[src/rtl/up_down_mod_311_if.sv]
// up_down_mod_311_if: control/status bundle for the up/down modulo counter
//   en/ud/clr/load/load_val/max/sat : commands driven by the master
//   count/tc/wrap/sat_hit           : counter state returned by the slave
interface up_down_mod_311_if #(parameter int WIDTH = 8);
    logic             en_311;
    logic             ud_311;
    logic             clr_311;
    logic             load_311;
    logic [WIDTH-1:0] load_val_311;
    logic [WIDTH-1:0] max_311;
    logic             sat_311;
    logic [WIDTH-1:0] count_311;
    logic             tc_311;
    logic             wrap_311;
    logic             sat_hit_311;
    modport master (
        output en_311, ud_311, clr_311, load_311, load_val_311, max_311, sat_311,
        input  count_311, tc_311, wrap_311, sat_hit_311
    );
    modport slave (
        input  en_311, ud_311, clr_311, load_311, load_val_311, max_311, sat_311,
        output count_311, tc_311, wrap_311, sat_hit_311
    );
endinterface

[src/rtl/up_down_mod_311.sv]
// up_down_mod_311: parametrised up/down modulo counter with clear, load, wrap/saturate
//   clk_311   : clock, rising edge
//   reset_311 : asynchronous active-low reset
//   bus       : slave side of up_down_mod_311_if (commands in, count and flags out)
module up_down_mod_311 #(
    parameter int WIDTH = 8
) (
    input logic             clk_311,
    input logic             reset_311,
    up_down_mod_311_if.slave bus
);
    logic [WIDTH-1:0] count_q, count_d;
    logic             wrap_q, wrap_d;
    logic             sat_hit_q, sat_hit_d;
    always_comb begin
        count_d   = count_q;
        wrap_d    = 1'b0;
        sat_hit_d = sat_hit_q;
        if (bus.clr_311) begin
            count_d   = bus.ud_311 ? '0 : bus.max_311;
            sat_hit_d = 1'b0;
        end else if (bus.load_311) begin
            count_d = (bus.load_val_311 > bus.max_311) ? bus.max_311 : bus.load_val_311;
        end else if (bus.en_311) begin
            if (bus.ud_311) begin
                if (count_q < bus.max_311) begin
                    count_d = count_q + 1'b1;
                end else if (bus.sat_311) begin
                    count_d   = bus.max_311;
                    sat_hit_d = 1'b1;
                end else begin
                    count_d = '0;
                    wrap_d  = 1'b1;
                end
            end else begin
                // a count left above a lowered max snaps back into range silently
                if (count_q > bus.max_311) begin
                    count_d = bus.max_311;
                end else if (count_q != '0) begin
                    count_d = count_q - 1'b1;
                end else if (bus.sat_311) begin
                    sat_hit_d = 1'b1;
                end else begin
                    count_d = bus.max_311;
                    wrap_d  = 1'b1;
                end
            end
        end
    end
    always_ff @(posedge clk_311 or negedge reset_311) begin
        if (!reset_311) begin
            count_q   <= '0;
            wrap_q    <= 1'b0;
            sat_hit_q <= 1'b0;
        end else begin
            count_q   <= count_d;
            wrap_q    <= wrap_d;
            sat_hit_q <= sat_hit_d;
        end
    end
    assign bus.count_311   = count_q;
    assign bus.wrap_311    = wrap_q;
    assign bus.sat_hit_311 = sat_hit_q;
    assign bus.tc_311      = bus.ud_311 ? (count_q >= bus.max_311) : (count_q == '0);
endmodule

[src/flat_wrapper.sv]
// flat-port wrapper written by rule: the top's interface ports become plain ports
module up_down_mod_311_flat 
#(
    parameter int WIDTH = 8
)
  (clk_311, reset_311, bus_en_311, bus_ud_311, bus_clr_311, bus_load_311, bus_load_val_311, bus_max_311, bus_sat_311, bus_count_311, bus_tc_311, bus_wrap_311, bus_sat_hit_311);
  up_down_mod_311_if #(.WIDTH(WIDTH)) bus_i ();
  input logic clk_311;
  input logic reset_311;
  input wire logic [$bits(bus_i.en_311)-1:0] bus_en_311;
  input wire logic [$bits(bus_i.ud_311)-1:0] bus_ud_311;
  input wire logic [$bits(bus_i.clr_311)-1:0] bus_clr_311;
  input wire logic [$bits(bus_i.load_311)-1:0] bus_load_311;
  input wire logic [$bits(bus_i.load_val_311)-1:0] bus_load_val_311;
  input wire logic [$bits(bus_i.max_311)-1:0] bus_max_311;
  input wire logic [$bits(bus_i.sat_311)-1:0] bus_sat_311;
  output wire logic [$bits(bus_i.count_311)-1:0] bus_count_311;
  output wire logic [$bits(bus_i.tc_311)-1:0] bus_tc_311;
  output wire logic [$bits(bus_i.wrap_311)-1:0] bus_wrap_311;
  output wire logic [$bits(bus_i.sat_hit_311)-1:0] bus_sat_hit_311;
  assign bus_i.en_311 = bus_en_311;
  assign bus_i.ud_311 = bus_ud_311;
  assign bus_i.clr_311 = bus_clr_311;
  assign bus_i.load_311 = bus_load_311;
  assign bus_i.load_val_311 = bus_load_val_311;
  assign bus_i.max_311 = bus_max_311;
  assign bus_i.sat_311 = bus_sat_311;
  assign bus_count_311 = bus_i.count_311;
  assign bus_tc_311 = bus_i.tc_311;
  assign bus_wrap_311 = bus_i.wrap_311;
  assign bus_sat_hit_311 = bus_i.sat_hit_311;
  up_down_mod_311 #(.WIDTH(WIDTH)) u_core (.clk_311(clk_311), .reset_311(reset_311), .bus(bus_i));
endmodule
[config.mk]
export PLATFORM = asap7
export DESIGN_NAME = up_down_mod_311_flat
export DESIGN_NICKNAME = d
export VERILOG_FILES = /design/src/rtl/up_down_mod_311_if.sv /design/src/rtl/up_down_mod_311.sv /design/src/flat_wrapper.sv
export SDC_FILE = /design/constraint.sdc
export NUM_CORES = 1
export LEC_CHECK = 0
export BUFFER_PORTS_ARGS = -buffer_cell BUFx2_ASAP7_75t_R
export CAP_MARGIN = 20
export CELL_PAD_IN_SITES_DETAIL_PLACEMENT = 1
export CELL_PAD_IN_SITES_GLOBAL_PLACEMENT = 1
export CORE_AREA = 1 1 9.5 8.9
export CORNER = BC
export CTS_BUF_LIST = BUFx16f_ASAP7_75t_R
export DETAILED_ROUTE_END_ITERATION = 16
export DIE_AREA = 0 0 10.5 9.9
export MAX_ROUTING_LAYER = M5
export PLACE_DENSITY_LB_ADDON = 0.1
export SETUP_SLACK_MARGIN = 2.0
export SLEW_MARGIN = 20
export SYNTH_ARGS = -nofsm -noshare
export SYNTH_HDL_FRONTEND = slang
export SYNTH_SLANG_ARGS = --single-unit
[constraint.sdc]
# times in ps, capacitances in fF
create_clock -name clk_311 -period 410 [get_ports clk_311]
set_input_delay 82 -clock clk_311 [delete_from_list [all_inputs] [get_ports clk_311]]
set_output_delay 82 -clock clk_311 [all_outputs]
set_load 10 [all_outputs]
==> results.toml, run 1 <==
[timing]
hold_viol = 0
maxSlewHeadroom_pct = 76.0
rsz0062_at_grt = "no"
worst_clock_skew_ps = 0.998
fmax_ghz = 2.85
setup_viol = 0
min_period_ps = 351
tns_ps = 0
hold_ws_ps = 49.8
period_share_pct = 85.5
tightest_slew_ps = 76.7
finalMaxSlewViolations = 0

[die]
coreArea_um2 = 63.7
pin_count = 34
die_x_um = 10.5
row_count = 28
die_h_um = 9.90
dieArea_um2 = 104
floorplan.initialDensity_pct = 44.7

[global_routing]
grtUsageTotal_pct = 11.1
grt_use_m2_pct = 21.2
globalRoutem3Util_pct = 17.2
first_global_vias = 2171
top_usage_layer = "M2"
overflow = 0
grt_first_pass_wirelength_mm = 1.12
m4_usage_pct = 1.01
grt_max_degree = 16

[clock_tree]
tritoncts = "done"
cts.path.max_buffers = 2
post_cts_resized = 0
clock_latency_ps = 27
cts.clk_slew.worst_paths_ps = 7
hold_buffers = 0
cts.htree.levels = 1
numCtsBuffers = 3
cts_root_buf = "BUFx16f"
cts_setup_buffers = 0
cts_sinks = 10

[logic_synthesis]
synth_commonest_cells = "INVx1, AO21x1, AND2x2, NAND2x1"
yosysWarnings = 1
avgSynthCellArea_um2 = 0.116
ys_seq_area_share_pct = 13.3
ys_top_cells_by_area = "DFFASRHQNx1, AO21x1, XNOR2x2"
synth-main-ff-cell = "DFFASRHQNx1"
synthCells = 245
synth_cell_types = 41
syn-cell-area_um2 = 28.5
synth_top_cell_by_area = "DFFASRHQNx1"
synth-async-reset-ratio_pct = 100
post-synth-top-count-cell = "INVx1"
synth_top_area_share_pct = 13.3
synth_seq_cells = 10

[drt]
drt-pass1-iter-count = 3
ant_nets = 0
viasPerCell = 7.15
drcViolationCount = 0
vias = 2331
totalWireLength_um = 724
m3_length_um = 349
dr_wl_m4_um = 39
drtIter0Drc = 108
routedWlPerCell_um = 2.22
m2_length_um = 318

[min_path]
min_path_type = "flip-flop to flip-flop"

[worst_setup_path]
r2r_slack_ps = 117
required_ps = 328
crit_fanout = 11
critPathLaunchType = "flip-flop"
cp-end-kind = "output port"
critPathArrivalTime_ps = 269
crit_type = "flip-flop to output port"

[job]
maxCapViolCount = 0

[final_layout]
layout-drive-gt1-share_pct = 40.4
fillers = 479
stdcell_area_um2 = 31.7
finalNetCount = 294
utilization_pct = 49.8
area_growth_pct = 11.4
antennaDiodeCount = 0

[placed_design]
io_buffers = 33
dpl_cell_area_um2 = 30.7
gp_congestion = 0.595
hpwl_um = 577

[power_and_ir_drop]
total_power_uw = 295
powerDensity_nw_per_um2 = 9280
p_leak_uw = 0.0190
ir_drop_mv = 2.77

[status]
status = "finished clean"
## critical path: stages, from the launching register on
cell and delay (ps):
DFFASRHQNx1 70, XOR2x1 26, AND4x2 35, NAND3x1 28, NAND2x2 28, AO21x2 23, BUFx2 27
## worst paths after layout
path,end,cells past startpoint,from
max,bus_tc_311,6,u_core.bus.count_311[6]
min,u_core.bus.sat_hit_311,2,u_core.bus.sat_hit_311
max reg2reg,u_core.bus.count_311[5],8,u_core.bus.count_311[6]
min reg2reg,u_core.bus.sat_hit_311,2,u_core.bus.sat_hit_311
max in group asynchronous,u_core.bus.count_311[3],1,reset_311
min in group asynchronous,u_core.bus.wrap_311,1,reset_311
## logic make-up (layout without fill, tap and decap cells)
| group | Yosys count | in the layout | synth area share [%] |
|---|---|---|---|
| DFF | 10 | 10 | 13.3 |
| other | 1 | 10 | 0.154 |
| buffers and inverters | 51 | 67 | 12.7 |
| xor gates and xnor gates | 22 | 22 | 12.7 |
| and+or+nand+nor | 81 | 81 | 26.6 |
| adders and majority gates | 8 | 8 | 3.68 |
| AOI/OAI and AO/OA | 72 | 72 | 30.9 |
## area by class of cell
type,instances,area (um2),area share (%)
sequential,10,3.79,11.9
inverter,28,1.24,3.90
timing repair buffer,35,2.58,8.13
tap,56,1.63,5.14
tie,10,0.437,1.38
multi-input combinational,183,21.0,66.3
clock inverter,1,0.0583,0.184
clock buffer,3,0.962,3.03
## through the flow
| step | instances | worst slack, ps |
|---|---|---|
| 6_report | 326 | 59.3 |
| 3_5_place_dp | 322 | 64.5 |
| 5_1_grt | 326 | 53.8 |
| 3_3_place_gp | 322 | 66.8 |
| 2_1_floorplan | 254 | 96.7 |
| 4_1_cts | 326 | 62.7 |
## cells in the final DEF, fill, tap and decap left out, types with 2 or more instances in the layout
cell type,n
BUFx2,33
INVx1,27
AO21x1,19
NAND2x1,16
AND2x2,16
AND3x1,10
AND4x1,10
OA211x2,10
XNOR2x2,10
DFFASRHQNx1,10
TIEHIx1,10
OR3x1,9
MAJx2,8
OA21x2,8
NOR2x1,7
XOR2x2,6
AOI21x1,6
AO221x1,5
AO32x1,5
OR4x1,5
XOR2x1,4
OAI21x1,4
AOI221x1,3
AOI22x1,3
OR2x2,3
BUFx16f,3
INVx2,2
XNOR2x1,2
AO31x2,2
OA31x2,2
AOI211x1,2
BUFx3,2
## layer usage
| metal | vias to the layer above | part of all wire (%) |
|---|---|---|
| M7 | - | 0 |
| M5 | 0 | 2.2 |
| M4 | 20 | 5.4 |
| M1 | 896 | - |
| M3 | 109 | 48 |
| M2 | 1306 | 44 |
| M6 | 0 | 0 |
## flip-flops by register name, summed over array words and instances (netlist names)
name                    flops
u_core.bus.count_311        8
u_core.bus.sat_hit_311      1
u_core.bus.wrap_311         1
## power by group
part | leakage, uW | internal [uW] | switching [uW] | total [uW]
clock | 0.00101 | 67.3 | 20.4 | 87.6
sequential | 0.00113 | 33.9 | 14.8 | 48.7
combinational | 0.0169 | 75.3 | 82.8 | 158
(Power assumes the default switching activity.)
==> inputs of run 2 (changes only) <==
--- a/config.mk
+++ b/config.mk
@@ -14,8 +14,8 @@
 export CTS_BUF_LIST = BUFx16f_ASAP7_75t_R
 export DETAILED_ROUTE_END_ITERATION = 16
 export DIE_AREA = 0 0 10.5 9.9
-export MAX_ROUTING_LAYER = M5
 export PLACE_DENSITY_LB_ADDON = 0.1
+export RECOVER_POWER = 100
 export SETUP_SLACK_MARGIN = 2.0
 export SLEW_MARGIN = 20
 export SYNTH_ARGS = -nofsm -noshare
==> results.toml, run 2 (same netlist as run 1, synthesis figures left out) <==
[timing]
hold_viol = 0
tns_ps = 0
maxSlewHeadroom_pct = 75.4
fmax_ghz = 2.76
min_period_ps = 363
hold_ws_ps = 49.8
rsz0062_at_grt = "no"
period_share_pct = 88.5
finalMaxSlewViolations = 0
setup_viol = 0
tightest_slew_ps = 78.8
fin_ws_ps = 47.3
worst_clock_skew_ps = 1.22

[power_and_ir_drop]
combPwrFrac_pct = 53.6
powerDensity_nw_per_um2 = 9290
p_seq_share_pct = 16.5
p_leak_uw = 0.0189
swShare_pct = 40.1
ir_drop_mv = 2.08
p_clk_share_pct = 29.9
p_int_uw = 176
netSwitchingPower_uw = 118

[die]
pin_count = 34
floorplan.initialDensity_pct = 44.7
dieArea_um2 = 104
row_count = 28
die_x_um = 10.5
die_h_um = 9.90
coreArea_um2 = 63.7

[drt]
vias = 2414
drtIter0Drc = 65
dr_wl_m4_um = 49
drt-pass1-iter-count = 3
m2_length_um = 319
totalWireLength_um = 738
ant_nets = 0
drcViolationCount = 0
viasPerCell = 7.40
routedWlPerCell_um = 2.26
m3_length_um = 347

[worst_setup_path]
crit_start = "u_core.bus.count_311[6]"
crit_type = "flip-flop to output port"
required_ps = 328
reg2reg_from = "u_core.bus.count_311[6]"
cp-end-kind = "output port"
critPathArrivalTime_ps = 281
crit_fanout = 11
critPathLaunchType = "flip-flop"

[final_layout]
stdcell_area_um2 = 31.6
layout-drive-gt1-share_pct = 39.3
layout_commonest_cell = "BUFx2"
mostFrequentLayoutCells = "BUFx2, INVx1, AO21x1"
antennaDiodeCount = 0
area_growth_pct = 11.1
largest_reg_flops = 8
finalNetCount = 294

[clock_tree]
cts.clk_slew.worst_paths_ps = 6
cts_setup_buffers = 0
numCtsBuffers = 3
cts.htree.levels = 1
cts.path.max_buffers = 2
tritoncts = "done"
clock_latency_ps = 28
post_cts_resized = 0
cts_root_buf = "BUFx16f"
hold_buffers = 0
cts_sinks = 10

[global_routing]
grtUsageTotal_pct = 8.67
grt_max_degree = 16
grt_first_pass_wirelength_mm = 1.13
overflow = 0
first_global_vias = 2152

[min_path]
min-delay-start = "u_core.bus.sat_hit_311"
min_path_type = "flip-flop to flip-flop"

[status]
status = "finished clean"

[placed_design]
pre_cts_ws_ps = 64.5
hpwl_um = 576
io_buffers = 33
gp_congestion = 0.550
dpl_cell_area_um2 = 30.7

[job]
maxCapViolCount = 0
run 2: worst max-delay path: stages, from the launching register on:
cell,delay (ps)
DFFASRHQNx1,70
XOR2x1,26
AND4x1,36
NAND3x1,28
NAND2x1,36
AO21x2,25
BUFx2,27
run 2: layout make-up:
class | instances | area (um2)
Clock inverter | 1 | 0.0583
Clock buffer | 3 | 0.962
Timing Repair Buffer | 35 | 2.57
Inverter | 28 | 1.22
Sequential cell | 10 | 3.79
Multi-Input combinational cell | 183 | 21.0
Tie cell | 10 | 0.437
Tap cell | 56 | 1.63
Fill cell | 474 | 32.0
run 2: power groups by stage:
stage / Clock (uW) / Combinational, uW / Sequential (uW)
floorplan: 0 / 156 / 36.1
global placement: 0 / 157 / 49.1
detailed placement: 0 / 158 / 49.1
CTS: 88.0 / 158 / 48.8
global route: 89.7 / 162 / 49.3
finish: 87.7 / 157 / 48.6
run 2: through the flow:
stage	total power (uW)	util, %	cells
finish	294	49.7	326
global route	301	49.7	326
CTS	295	49.8	326
detailed placement	207	48.2	322
global placement	206	48.2	322
floorplan	192	-	254
run 2: layer usage:
metal | part of all wire [%] | global-route usage, % | vias up
M7 | 0 | 0 | -
M6 | 0 | 0 | 0
M5 | 3.0 | 2.43 | 0
M4 | 6.6 | 1.48 | 18
M3 | 47 | 16.7 | 122
M2 | 43 | 21.4 | 1377
M1 | - | - | 897
run 2: path summary, 6_finish.rpt:
| path | depth (start not counted) | slack, ps | endpoint |
|---|---|---|---|
| max | 6 | 47 | bus_tc_311 |
| min in group asynchronous | 1 | 56 | u_core.bus.count_311[4] |
| min reg2reg | 2 | 50 | u_core.bus.sat_hit_311 |
| max in group asynchronous | 1 | 345 | u_core.bus.count_311[6] |
| max reg2reg | 8 | 113 | u_core.bus.count_311[5] |
| min | 2 | 50 | u_core.bus.sat_hit_311 |
